[config.mk]
export PLATFORM = ihp-sg13g2
export DESIGN_NAME = pq_rr_burst_arbiter
export DESIGN_NICKNAME = d
export VERILOG_FILES = /design/src/rtl/pq_rr_burst_arbiter.sv
export SDC_FILE = /design/constraint.sdc
export NUM_CORES = 1
export LEC_CHECK = 0
export BUFFER_PORTS_ARGS = -buffer_cell sg13g2_buf_1
export CAP_MARGIN = 20
export CORE_AREA = 18 18 106 109
export DETAILED_ROUTE_END_ITERATION = 10
export DIE_AREA = 0 0 124 127
export GPL_TIMING_DRIVEN = 0
export REMOVE_ABC_BUFFERS = 1
export SYNTH_ARGS = -nofsm -noshare
export SYNTH_HDL_FRONTEND = slang
export SYNTH_SLANG_ARGS = --single-unit
export TNS_END_PERCENT = 50
[constraint.sdc]
create_clock -name CLK -period 2.2 [get_ports CLK]
set_clock_uncertainty 0.2 [all_clocks]
set_input_delay 0.44 -clock CLK [delete_from_list [all_inputs] [get_ports CLK]]
set_output_delay 0.44 -clock CLK [all_outputs]
set_load 0.1 [all_outputs]
[src/rtl/pq_rr_burst_arbiter.sv]
// Round-robin burst arbiter: rotating-priority lowest-set-bit selection, registered
// burst ownership with a ready handshake, last-beat completion, abort and max-length preemption.
module pq_rr_burst_arbiter #(
    parameter int unsigned WIDTH     = 8,
    parameter int unsigned MAX_BEATS = 4
) (
    input  logic                     CLK,
    input  logic                     RST,
    input  logic [WIDTH-1:0]         req_vec,
    input  logic [WIDTH-1:0]         last_vec,
    input  logic                     ready,
    output logic                     grant_valid,
    output logic [WIDTH-1:0]         grant_one_hot,
    output logic [$clog2(WIDTH)-1:0] grant_index,
    output logic                     beat_fire,
    output logic                     burst_end,
    output logic                     burst_abort,
    output logic                     preempt
);

    localparam int unsigned IDX_W = $clog2(WIDTH);
    localparam int unsigned CNT_W = $clog2(MAX_BEATS + 1);

    typedef enum logic {
        IDLE    = 1'b0,
        GRANTED = 1'b1
    } state_t;

    state_t             state_q, state_d;
    logic [WIDTH-1:0]   owner_oh_q, owner_oh_d;
    logic [IDX_W-1:0]   owner_idx_q, owner_idx_d;
    logic [WIDTH-1:0]   prio_mask_q, prio_mask_d;
    logic [CNT_W-1:0]   beat_count_q, beat_count_d;
    logic [WIDTH-1:0]   win_oh;

    logic granted;
    logic owner_req;
    logic owner_last;
    logic cnt_at_max;
    logic fire_w;
    logic abort_w;
    logic preempt_w;
    logic end_w;

    // Isolate the lowest set bit with the two's-complement trick.
    function automatic logic [WIDTH-1:0] lsb_oh(input logic [WIDTH-1:0] v);
        return v & (~v + WIDTH'(1));
    endfunction

    // Prefer requesters above the last owner; fall back to plain lowest-set-bit.
    function automatic logic [WIDTH-1:0] sel_oh(input logic [WIDTH-1:0] v,
                                                input logic [WIDTH-1:0] mask);
        logic [WIDTH-1:0] m;
        m = v & mask;
        return (|m) ? lsb_oh(m) : lsb_oh(v);
    endfunction

    // Bits strictly above the one-hot position; all-zero for the top requester.
    function automatic logic [WIDTH-1:0] cold_mask(input logic [WIDTH-1:0] oh);
        return ~(oh | (oh - WIDTH'(1)));
    endfunction

    function automatic logic [IDX_W-1:0] oh_to_idx(input logic [WIDTH-1:0] oh);
        logic [IDX_W-1:0] idx;
        idx = '0;
        for (int unsigned i = 0; i < WIDTH; i++) begin
            if (oh[i]) idx = IDX_W'(i);
        end
        return idx;
    endfunction

    // Per-cycle burst events for the current owner; abort wins since no beat can fire.
    assign granted    = (state_q == GRANTED);
    assign owner_req  = |(req_vec & owner_oh_q);
    assign owner_last = |(last_vec & owner_oh_q);
    assign cnt_at_max = (beat_count_q == CNT_W'(MAX_BEATS - 1));
    assign fire_w     = granted & owner_req & ready;
    assign abort_w    = granted & ~owner_req;
    assign preempt_w  = fire_w & ~owner_last & cnt_at_max;
    assign end_w      = fire_w & (owner_last | cnt_at_max);

    // State register.
    always_ff @(posedge CLK) begin
        if (RST) begin
            state_q      <= IDLE;
            owner_oh_q   <= '0;
            owner_idx_q  <= '0;
            prio_mask_q  <= '1;
            beat_count_q <= '0;
        end else begin
            state_q      <= state_d;
            owner_oh_q   <= owner_oh_d;
            owner_idx_q  <= owner_idx_d;
            prio_mask_q  <= prio_mask_d;
            beat_count_q <= beat_count_d;
        end
    end

    // Next-state: arbitration from IDLE, handoff at burst end, beat counting otherwise.
    always_comb begin
        state_d      = state_q;
        owner_oh_d   = owner_oh_q;
        owner_idx_d  = owner_idx_q;
        prio_mask_d  = prio_mask_q;
        beat_count_d = beat_count_q;
        win_oh       = '0;

        case (state_q)
            IDLE: begin
                if (|req_vec) begin
                    win_oh       = sel_oh(req_vec, prio_mask_q);
                    state_d      = GRANTED;
                    owner_oh_d   = win_oh;
                    owner_idx_d  = oh_to_idx(win_oh);
                    beat_count_d = '0;
                end
            end
            GRANTED: begin
                if (end_w || abort_w) begin
                    // Outgoing owner is excluded so a lone requester takes one idle bubble.
                    prio_mask_d  = cold_mask(owner_oh_q);
                    win_oh       = sel_oh(req_vec & ~owner_oh_q, prio_mask_d);
                    beat_count_d = '0;
                    if (|win_oh) begin
                        state_d     = GRANTED;
                        owner_oh_d  = win_oh;
                        owner_idx_d = oh_to_idx(win_oh);
                    end else begin
                        state_d     = IDLE;
                        owner_oh_d  = '0;
                        owner_idx_d = '0;
                    end
                end else if (fire_w) begin
                    beat_count_d = beat_count_q + CNT_W'(1);
                end
            end
        endcase
    end

    // Outputs: grant straight from registers, event pulses suppressed while in reset.
    always_comb begin
        grant_valid   = granted;
        grant_one_hot = owner_oh_q;
        grant_index   = owner_idx_q;
        beat_fire     = fire_w & ~RST;
        burst_end     = end_w & ~RST;
        burst_abort   = abort_w & ~RST;
        preempt       = preempt_w & ~RST;
    end

endmodule

# [Word level (Yosys, flattened, before mapping)]
# Cells that the tools add are included.
[op_classes] add_sub_neg=6 eq_ne=4 n_mux=32 bitwise=31 n_reduce_logical=10
[ops] operator="AND 8 bit" count=9
[ops] operator="2-to-1 mux 3 bit" count=18
[ops] operator="inverter 8 bit" count=6
[ops] operator="OR reduction 8 bit" count=6
[ops] operator="2-to-1 mux 8 bit" count=5
[ops] operator="adder 8 x 1 -> 8 bit, second input constant" count=4
[ops] operator="one-hot mux 8 bit (2 select lines)" count=1
[ops] operator="one-hot mux 3 bit (2 select lines)" count=2
[ops] operator="AND 1 bit" count=10
[ops] operator="bitwise OR 8 bit" count=1
[ops] operator="subtractor 8 x 1 -> 8 bit, second input constant" count=1
[ops] operator="AND reduction 2 bit" count=3
[ops] operator="2-to-1 mux 1 bit" count=5
[ops] operator="inverter 1 bit" count=4
[ops] operator="adder 3 x 1 -> 3 bit, second input constant" count=1
[ops] operator="equality test 3 x 2 -> 1 bit, second input constant" count=1
[ops] operator="!= test 3 x 1 -> 1 bit, second input constant" count=1
[ops] operator="!= test 2 x 1 -> 1 bit, second input constant" count=1
[ops] operator="!= test 2 bit, second input constant" count=1
[ops] operator="one-hot mux 1 bit (2 select lines)" count=1
[ops] operator="logical OR 1 bit" count=1
[ops] operator="bitwise OR 1 bit" count=1
[totals] reg_bits=23 input_bits=19 output_inout_bits=16 wordCells=88

# [Depth between registers and ports, before layout]
# Gate-level depths: netlist of the first run.
[depth] word_depth=18 depth_mapped=9 depth_no_buf=7

# [Least setup slack after synthesis of the first run]
# Ideal clock, no wire load.
[synth_timing] kind="reg2out" startpoint="reg owner_oh_q[0], in the netlist grant_one_hot[0]" endpoint="out preempt" t_arrival_ns=2.420 required_ns=1.560 setup_slack_ns=-0.860 path_stages_with_launch=7 path_buffers=1 cell_sequence="dfrbpq_1 > buf_2 > a22oi_1 > nand4_1 > and2_1 > nand3_1 > nor4_1"
[synth_between] elab_chain_cells=7
[synth_rtl] item="start: declaration" line="30" source="logic [WIDTH-1:0] owner_oh_q, owner_oh_d;"
[synth_rtl] item="start signal: assignment" line="92" source="owner_oh_q <= owner_oh_d;"
[synth_rtl] item="AND 8 bit" line="74" source="assign owner_req = |(req_vec & owner_oh_q);"
[synth_rtl] item="OR reduction 8 bit" line="74"
[synth_rtl] item="AND 1 bit (2 in a row)" line="77" source="assign fire_w = granted & owner_req & ready;"
[synth_rtl] item="AND 1 bit (*) (2 in a row)" line="79" source="assign preempt_w = fire_w & ~owner_last & cnt_at_max;"
[synth_rtl] item="AND 1 bit (*)" line="148" source="preempt = preempt_w & ~RST;"
[synth_rtl] item="end: declaration" line="18" source="output logic preempt"
# Every way passes the cells marked *; elsewhere a longest branch is shown, timed or not.

# [Final worst setup path of the first run]
[layout_timing] startpoint="in req_vec[0]" endpoint="out burst_end"
[layout_between] elab_chain_cells=6
[layout_rtl] item="start: declaration" line="9" source="input logic [WIDTH-1:0] req_vec,"
[layout_rtl] item="AND 8 bit" line="74"
[layout_rtl] item="OR reduction 8 bit" line="74"
[layout_rtl] item="AND 1 bit (2 in a row)" line="77"
[layout_rtl] item="AND 1 bit" line="80" source="assign end_w = fire_w & (owner_last | cnt_at_max);"
[layout_rtl] item="AND 1 bit" line="146" source="burst_end = end_w & ~RST;"
[layout_rtl] item="end: declaration" line="16" source="output logic burst_end,"
# Every way passes these cells.

==> results of run 1 <==
==> area by class of cell <==
cell class                 instances  area share [%]
clock buffer                       5            1.81
clock inverter                     1           0.136
inverter                          15            2.03
multi-input combinational        213            50.7
sequential                        23            28.1
tie                               23            4.16
timing repair buffer              60            13.0
==> worst min-delay path by stage <==
stage / slack, ps / startpoint / end
floorplan: 60 / beat_count_q[2] / beat_count_q[2]
global placement: 80 / beat_count_q[2] / beat_count_q[2]
detailed placement: 80 / beat_count_q[2] / beat_count_q[2]
CTS: 100 / beat_count_q[2] / beat_count_q[2]
global route: 120 / grant_index[0] / grant_index[0]
finish: 100 / grant_index[0] / grant_index[0]
==> layer usage <==
metal,track usage (%),up-vias,part of all wire [%]
Metal5,0,-,0.012
Metal4,0.244,2,4.5
Metal3,11.6,69,45
Metal2,17.7,998,50
Metal1,-,1088,-
==> Yosys cell counts <==
cell / instances
and4_1: 4
a21oi_1: 27
nor3_1: 18
a221oi_1: 3
a22oi_1: 13
or2_1: 2
and2_1: 7
nor2_1: 29
or3_1: 3
nand3_1: 14
nor4_2: 1
dfrbpq_1: 23
tiehi: 1
buf_4: 1
nand4_1: 7
mux2_1: 2
nand2_1: 23
inv_1: 15
buf_8: 1
buf_1: 7
nor4_1: 5
a21o_1: 9
and3_1: 3
buf_2: 6
o21ai_1: 20
nand2b_1: 13
nand3b_1: 4
nor2b_1: 6
==> sequential cells by signal, indices dropped and copies added, names as in the netlist <==
name,cells
grant_one_hot,8
grant_valid,1
prio_mask_q,8
beat_count_q,3
grant_index,3
==> worst max-delay path: cells and delay by family <==
family / cells / cell delay (ps)
buffers and inverters: 5 / 510
AND/OR/NAND/NOR: 4 / 440
AO/OA/AOI/OAI: 1 / 90
==> power groups by stage <==
stage	Clock [mW]	Combinational [mW]	Sequential, mW
after floorplan	0	0.778	1.12
after global placement	0	1.28	0.905
after detailed placement	0	1.42	0.825
after CTS	0.191	1.43	0.817
after global routing	0.207	1.64	0.840
final	0.185	1.52	0.828
==> metrics by stage <==
| stage | utilization (%) | hold WS, ps |
|---|---|---|
| detailed placement | 50.0 | 80.8 |
| CTS | 51.7 | 95.1 |
| global placement | 48.0 | 75.3 |
| finish | 52.8 | 100 |
| global route | 52.8 | 122 |
| floorplan | - | 63.6 |
==> kinds of logic (layout without fill, tap and decap cells) <==
| family | count (synthesis) | count (layout) | synth area share, % |
|---|---|---|---|
| flip-flops | 23 | 23 | 33.3 |
| AO/OA/AOI/OAI | 72 | 72 | 21.5 |
| other | 1 | 23 | 0.215 |
| multiplexers | 2 | 2 | 1.07 |
| AND/OR/NAND/NOR | 139 | 139 | 37.3 |
| buffers and inverters | 30 | 81 | 6.66 |
==> timing repair <==
item	CTS	global route
pin swaps	3	4
gates resized for setup	12	11
setup buffers	1	6
hold buffers	0	0
endpoints found under the setup margin	4	11
endpoints found under the hold margin	0	0
==> placed cells by master, fill, tap and decap left out, types with 3 or more instances in the layout <==
cell / synthesis / final
a21oi_1: 27 / 27
o21ai_1: 20 / 20
inv_1: 15 / 16
and2_1: 7 / 7
buf_2: 6 / 5
and4_1: 4 / 4
nand2_1: 23 / 23
nor2b_1: 6 / 6
dfrbpq_1: 23 / 22
or3_1: 3 / 3
and3_1: 3 / 3
buf_1: 7 / 48
nand3_1: 14 / 14
a22oi_1: 13 / 13
buf_4: 1 / 9
nor2_1: 29 / 28
nand2b_1: 13 / 13
nand4_1: 7 / 7
a221oi_1: 3 / 3
a21o_1: 9 / 9
tiehi: 1 / 23
nand3b_1: 4 / 4
buf_8: 1 / 3
nor4_1: 5 / 4
nor3_1: 18 / 18
==> flow_metrics.env, run 1 <==
export IMPL_grt_ovfl_total=0
export IMPL_dp_hpwl_um=6630
export IMPL_p_seq_share_pct=32.7
export IMPL_r2r_slack_ps=140
export IMPL_tap_cell_count=0
export IMPL_p_clk_share_pct=7.3
export IMPL_cts_htree_levels=2
export IMPL_cp_max_fo=8
export IMPL_critical_path_class="input port to primary output"
export IMPL_routed_wl_um=8410
export IMPL_syn_area_um2=3380
export IMPL_core_um2=7600
export IMPL_postRouteAntennaNets=0
export IMPL_grt_max_degree=9
export IMPL_cts_sinks=23
export IMPL_finalCriticalPeriod_ps=2120
export IMPL_yosysSeqAreaShare_pct=33.3
export IMPL_wl_per_cell_um=24.7
export IMPL_slew_limit_headroom_pct=83.0
export IMPL_rsz0062_at_grt="yes"
export IMPL_cpPeakStageDelay_ps=160
export IMPL_multi_input_area_um2=2040
export IMPL_total_power_mw=2.53
export IMPL_final_max_slew_viol_count=0
export IMPL_fanout_violations=0
export IMPL_io_pins=35
export IMPL_cp_end_kind="primary output"
export IMPL_num_fill_cells=466
export IMPL_portBuffers=34
export IMPL_finalInstanceArea_um2=4010
export IMPL_synth_area_leaders="dfrbpq_1 33%, a21oi_1 7.2%, nor2_1 6.2%"
export IMPL_start_util_pct=44.5
export IMPL_numCtsBuffers=5
export IMPL_drive_above_1_share_pct=6.18
export IMPL_p_leak_nw=236
export IMPL_p_sw_mw=1.20
export IMPL_outcome="completed"
export IMPL_p_sw_share_pct=47.5
export IMPL_clk_pin_slew_worst_paths_ps=50
export IMPL_syn_inst=267
export IMPL_crit_required_ps=1560
export IMPL_ys_types=28
export IMPL_timing_rr_start="grant_one_hot[3]"
export IMPL_start_kind="input port"
export IMPL_placed_area_um2=3800
export IMPL_critPathArrivalTime_ps=1480
export IMPL_synth_top_cell_area_share_pct=33.3
export IMPL_wl_metal3_um=3800
export IMPL_seq_area_um2=1130
export IMPL_post_route_worst_setup_slack_ps=78.6
export IMPL_grt_antenna_before_repair=0
export IMPL_fmax_mhz=471
export IMPL_vias_per_cell=6.34
export IMPL_comb_power_share_pct=60.0
export IMPL_ys_ff_latch=23
export IMPL_startpoint="req_vec[0]"
export IMPL_r2r_end="grant_index[1]"
export IMPL_crit_slowest_cell="nand3_1"
export IMPL_die_w_um=124
export IMPL_finalNonFillerCells=340
export IMPL_worstSkewPairLatency_ps=200
export IMPL_drt_metal2_wl_um=4230
export IMPL_peakVddDrop_v=0.00753
export IMPL_intPower_mw=1.33
export IMPL_dp_cells=329
export IMPL_setup_tns_ps=0
export IMPL_fin_crit_sh_pct=96.4
export IMPL_die_area_um2=15700
export IMPL_finalHoldViolCount=0
export IMPL_setup_violations=0
export IMPL_pre_cts_ws_ps=-461
export IMPL_synth_top_cell_by_area="dfrbpq_1"
export IMPL_clk_path_buf_depth=2
export IMPL_power_density_nw_per_um2=631
export IMPL_r2r_cells=8
export IMPL_hp_class="flop to flop"
export IMPL_drc_errors=0
export IMPL_wl_metal4_um=382
export IMPL_cp_cell_sequence="buf_1 -> buf_2 -> a22oi_1 -> nand4_1 -> buf_2 -> and2_1 -> nand3_1 -> buf_1 -> nor2_2 -> buf_8"
export IMPL_cts_root_buffer_cell="buf_4"
export IMPL_syn_mean_instance_area_um2=12.7
export IMPL_nets=360
export IMPL_place_gp_congestion=0.501
export IMPL_die_h_um=127
export IMPL_track_usage_pct=7.18
export IMPL_dr_first_iter_drc_count=130
export IMPL_cts_tree="built"
export IMPL_routed_via_count=2157
export IMPL_dr_pass1_iters=4
export IMPL_synthToLayoutAreaGrowth_pct=18.7
export IMPL_worstHoldPathCells=2
export IMPL_antennaDiodeCount=0
export IMPL_ys_warnings_count=1
export IMPL_cp_endpoint="burst_end"
export IMPL_grt_pass1_vias=2086
export IMPL_fp_row_count=23
export IMPL_grt_pass1_wl_um=12800
export IMPL_worstMarginPinSlew_ps=425
export IMPL_maxCapViolations=0
No activity file was read; power rests on OpenSTA's default activity.
==> inputs of run 2 (changes only) <==
Settings changed: CTS_CLUSTER_SIZE from default to 8, REMOVE_ABC_BUFFERS 1 to default.
==> run 2 against run 1 <==
  * Combinational power rose by 4%
  * Sequential power fell by 0.7%
  * Cell area rose by 1.9%
  * Non-clock buffer count rose by 7
  * Critical endpoint is now preempt
  * Maximum frequency rose by 2.2%
  * Setup slack improved by 45 ps
  * First-iteration DRC count rose by 15%
==> flow_metrics.env, run 2 (same netlist as run 1, synthesis figures left out) <==
export IMPL_routed_via_count=2171
export IMPL_finalHoldViolCount=0
export IMPL_core_um2=7600
export IMPL_grt_pass1_vias=2074
export IMPL_cts_hold_fix_buffers=0
export IMPL_postRouteAntennaNets=0
export IMPL_vias_per_cell=6.22
export IMPL_maxCapViolations=0
export IMPL_final_core_util_pct=53.8
export IMPL_routed_wl_um=8450
export IMPL_drive_above_1_share_pct=8.60
export IMPL_grt_antenna_before_repair=0
export IMPL_setup_violations=0
export IMPL_wl_metal3_um=3590
export IMPL_placed_area_um2=3900
export IMPL_fin_crit_sh_pct=94.4
export IMPL_start_kind="flop"
export IMPL_fmax_mhz=482
export IMPL_dr_pass1_iters=4
export IMPL_cp_cell_sequence="buf_2 -> buf_2 -> a22oi_1 -> nand4_1 -> buf_2 -> and2_2 -> nand3_1 -> nor4_2 -> buf_8"
export IMPL_drt_metal2_wl_um=4210
export IMPL_critical_path_class="flop to primary output"
export IMPL_peakVddDrop_v=0.00474
export IMPL_dr_first_iter_drc_count=149
export IMPL_io_pins=35
export IMPL_final_common_cell="buf_1"
export IMPL_cts_sinks=23
export IMPL_antennaDiodeCount=0
export IMPL_wl_metal4_um=620
export IMPL_dp_cells=336
export IMPL_final_max_slew_viol_count=0
export IMPL_fp_row_count=23
export IMPL_clk_pin_slew_worst_paths_ps=50
export IMPL_die_w_um=124
export IMPL_critPathBufInv=4
export IMPL_dp_hpwl_um=6820
export IMPL_tap_cell_count=0
export IMPL_cpPeakStageDelay_ps=210
export IMPL_nets=367
export IMPL_clk_path_buf_depth=2
export IMPL_p_leak_nw=234
export IMPL_mostFrequentLayoutCells="49 x buf_1, 29 x nor2_1, 27 x a21oi_1"
export IMPL_die_area_um2=15700
export IMPL_top_layer="Metal5"
export IMPL_finalInstanceArea_um2=4090
export IMPL_finalNonFillerCells=349
export IMPL_grt_max_degree=9
export IMPL_crit_family="simple AND/OR/NAND/NOR gates"
export IMPL_slew_limit_headroom_pct=83.2
export IMPL_grt_ovfl_total=0
export IMPL_cts_root_buffer_cell="buf_4"
export IMPL_drc_errors=0
export IMPL_crit_required_ps=1560
export IMPL_place_gp_congestion=0.566
export IMPL_track_usage_pct=7.60
export IMPL_die_h_um=127
export IMPL_cp_end_kind="primary output"
export IMPL_fanout_violations=0
export IMPL_synthToLayoutAreaGrowth_pct=20.9
export IMPL_wl_per_cell_um=24.2
export IMPL_rsz0062_at_grt="no"
export IMPL_critPathArrivalTime_ps=1440
export IMPL_worstSkewPairLatency_ps=200
export IMPL_worstMarginPinSlew_ps=421
export IMPL_grt_pass1_wl_um=13400
export IMPL_finalCriticalPeriod_ps=2080
export IMPL_cp_common_cell="buf_2"
export IMPL_hp_class="flop to flop"
export IMPL_portBuffers=34
export IMPL_start_util_pct=44.5
export IMPL_cts_htree_levels=2
export IMPL_outcome="completed"
export IMPL_cts_tree="built"
export IMPL_cp_max_fo=8
export IMPL_power_density_nw_per_um2=636
export IMPL_numCtsBuffers=5
export IMPL_crit_slowest_cell="dfrbpq_2"
[run 2: worst min-delay path: cells and delay by family, from the launching register on]
kind             cells  cell delay (ps)
AO/OA/AOI/OAI        1               40
flip-flops           1              190
AND/OR/NAND/NOR      1               40
[run 2: what timing repair did]
| action | in CTS | in global routing |
|---|---|---|
| resized for setup | 8 | 9 |
| endpoints found under the hold margin | 0 | 0 |
| setup buffers | 2 | 4 |
| pin swaps | 1 | 4 |
| setup endpoints to repair | 12 | 11 |
[run 2: layer usage]
metal / track usage, % / up-vias
Metal5: 0 / -
Metal4: 0 / 2
Metal1: - / 1107
Metal2: 20.1 / 959
Metal3: 11.5 / 103
[run 2: cell type report]
cell class	count	area, um2
Buffer	14	134
Clock buffer	7	87.1
Clock inverter	1	5.44
Fill cell	465	3510
Inverter	15	81.6
Multi-Input combinational cell	213	2030
Sequential cell	23	1130
Tie cell	23	167
Timing Repair Buffer	53	448
[run 2: worst paths after layout]
kind / depth (start not counted) / slack [ps] / end / from
max reg2reg: 11 / 230 / grant_valid / grant_one_hot[1]
max: 9 / 120 / preempt / grant_one_hot[0]
min: 2 / 100 / grant_index[2] / grant_index[2]
min reg2reg: 2 / 100 / grant_index[2] / grant_index[2]
[run 2: power by group]
part	internal (mW)	switching, mW
Combinational	0.549	1.03
Clock	0.0956	0.102
Sequential	0.754	0.0682
[run 2: through the flow]
stage          TNS (ps)  total power [mW]  hold slack [ps]  setup WS [ps]
5_1_grt               0              2.79              118           1.86
3_5_place_dp      -1580              2.33             79.7           -204
2_1_floorplan      -649              1.98             74.8           -231
4_1_cts               0              2.57             95.5           40.8
3_3_place_gp      -91.6              2.29             82.6          -71.3
6_report              0              2.60             98.0            124
==> inputs of run 3 (changes only) <==
Settings changed: CORE_AREA 18 18 106 109 to 18 18 102 113, DIE_AREA 0 0 124 127 to 0 0 120 131, PLACE_DENSITY from default to 0.65.
==> run 3 against run 2 <==
  * Flip-flop and latch count did not move
  * Utilization shrank 0.21 points
  * Die area fell by 0.18%
  * Largest cell class unchanged
  * Highest routed layer unchanged
  * Critical path depth up 2
  * Critical path type is now input port to flop
  * Register-to-register slack got worse by 130 ps
==> flow_metrics.env, run 3 (same netlist as run 1, synthesis figures left out) <==
export IMPL_peakVddDrop_v=0.00518
export IMPL_cts_htree_levels=2
export IMPL_slew_limit_headroom_pct=83.1
export IMPL_cp_end_kind="flop"
export IMPL_synthToLayoutAreaGrowth_pct=20.2
export IMPL_die_w_um=120
export IMPL_critical_path_class="input port to flop"
export IMPL_worstSkewPairLatency_ps=200
export IMPL_hold_start="grant_index[2]"
export IMPL_pre_cts_ws_ps=-189
export IMPL_mostFrequentLayoutCells="50 x buf_1, 29 x nor2_1, 27 x a21oi_1"
export IMPL_dp_hpwl_um=6860
export IMPL_die_h_um=131
export IMPL_final_max_slew_viol_count=0
export IMPL_outcome="completed"
export IMPL_tap_cell_count=0
export IMPL_routed_wl_um=8440
export IMPL_post_route_worst_setup_slack_ps=46.1
export IMPL_antennaDiodeCount=0
export IMPL_die_area_um2=15700
export IMPL_grt_pass1_wl_um=13400
export IMPL_timing_rr_start="grant_one_hot[4]"
export IMPL_worstMarginPinSlew_ps=423
export IMPL_postRouteAntennaNets=0
export IMPL_hp_class="flop to flop"
export IMPL_grt_max_degree=9
export IMPL_clk_pin_slew_worst_paths_ps=50
export IMPL_nets=366
export IMPL_dr_pass1_iters=4
export IMPL_r2r_cells=10
export IMPL_num_fill_cells=497
export IMPL_cp_max_fo=8
export IMPL_cts_tree="built"
export IMPL_cts_hold_fix_buffers=0
export IMPL_place_gp_congestion=0.508
export IMPL_r2r_slack_ps=100
export IMPL_rsz0062_at_grt="yes"
export IMPL_track_usage_pct=7.59
export IMPL_fanout_violations=0
export IMPL_portBuffers=34
export IMPL_worstHoldPathCells=2
export IMPL_fmax_mhz=464
export IMPL_p_leak_nw=225
export IMPL_core_um2=7580
export IMPL_drc_errors=0
export IMPL_setup_violations=0
export IMPL_io_pins=35
export IMPL_dr_first_iter_drc_count=240
export IMPL_grt_ovfl_total=0
export IMPL_finalInstanceArea_um2=4060
export IMPL_power_density_nw_per_um2=635
export IMPL_final_common_cell="buf_1"
export IMPL_drive_above_1_share_pct=8.05
export IMPL_placed_area_um2=3900
export IMPL_r2r_end="grant_one_hot[0]"
export IMPL_cts_sinks=23
export IMPL_crit_required_ps=2060
export IMPL_hold_end="grant_index[2]"
export IMPL_start_util_pct=44.6
export IMPL_critPathArrivalTime_ps=2010
export IMPL_grt_pass1_vias=2119
export IMPL_wl_per_cell_um=24.2
export IMPL_finalHoldViolCount=0
export IMPL_grt_antenna_before_repair=0
export IMPL_finalCriticalPeriod_ps=2150
export IMPL_start_kind="input port"
export IMPL_cts_root_buffer_cell="buf_4"
export IMPL_maxCapViolations=0
export IMPL_routed_via_count=2236
export IMPL_vias_per_cell=6.43
export IMPL_fin_crit_sh_pct=97.9
export IMPL_fp_row_count=24
export IMPL_numCtsBuffers=5
export IMPL_clk_path_buf_depth=2
## run 3: how the worst max path moves through the flow
stage / to / from / cells past startpoint / slack (ps)
6_report: grant_one_hot[0] / req_vec[1] / 11 / 50
5_1_grt: grant_one_hot[0] / req_vec[1] / 11 / -70
4_1_cts: prio_mask_q[1] / grant_one_hot[3] / 12 / 3
3_5_place_dp: preempt / req_vec[1] / 9 / -190
3_3_place_gp: prio_mask_q[1] / last_vec[4] / 9 / -40
2_1_floorplan: burst_abort / grant_one_hot[4] / 4 / -230
## run 3: power breakdown
part           switching, mW  internal, mW
clock                  0.101        0.0955
sequential            0.0692         0.754
combinational           1.03         0.527
total                   1.20          1.38
## run 3: final cells by class
class	instances	area [um2]	area share, %
multi-input combinational	213	2030	50.1
tie	23	167	4.11
timing repair buffer	52	421	10.4
sequential	23	1130	27.8
clock buffer	7	87.1	2.14
inverter	15	81.6	2.01
clock inverter	1	5.44	0.134
buffer	14	136	3.35
## run 3: timing repair
item / in CTS / in global routing
pin swaps: 1 / 4
setup buffers: 2 / 3
setup endpoints to repair: 10 / 15
gates resized for setup: 7 / 7
## run 3: metal layers
metal	GRT usage (%)	routed length, um	up-vias
Metal4	0.439	909	5
Metal3	11.3	3490	131
Metal2	19.5	4010	992
Metal1	-	-	1108
Metal5	0	27	-
## run 3: worst max-delay path: stages
cell and delay (ps):
buf_1 60, buf_2 90, buf_2 120, a22oi_1 90, nand4_1 220, and2_2 170, a21oi_1 200, buf_1 150
buf_1 190, nand4_1 150, a21oi_1 120
## run 3: through the flow
| stage | setup TNS, ps | power, mW | hold slack, ps | std cells | utilization, % |
|---|---|---|---|---|---|
| after floorplan | -649 | 1.98 | 74.8 | 289 | - |
| after global placement | -87.5 | 2.29 | 78.8 | 323 | 50.2 |
| after detailed placement | -1840 | 2.33 | 81.4 | 336 | 51.4 |
| after CTS | 0 | 2.55 | 95.5 | 346 | 53.2 |
| after global routing | -92.0 | 2.77 | 119 | 348 | 53.6 |
| final | 0 | 2.58 | 89.5 | 348 | 53.6 |
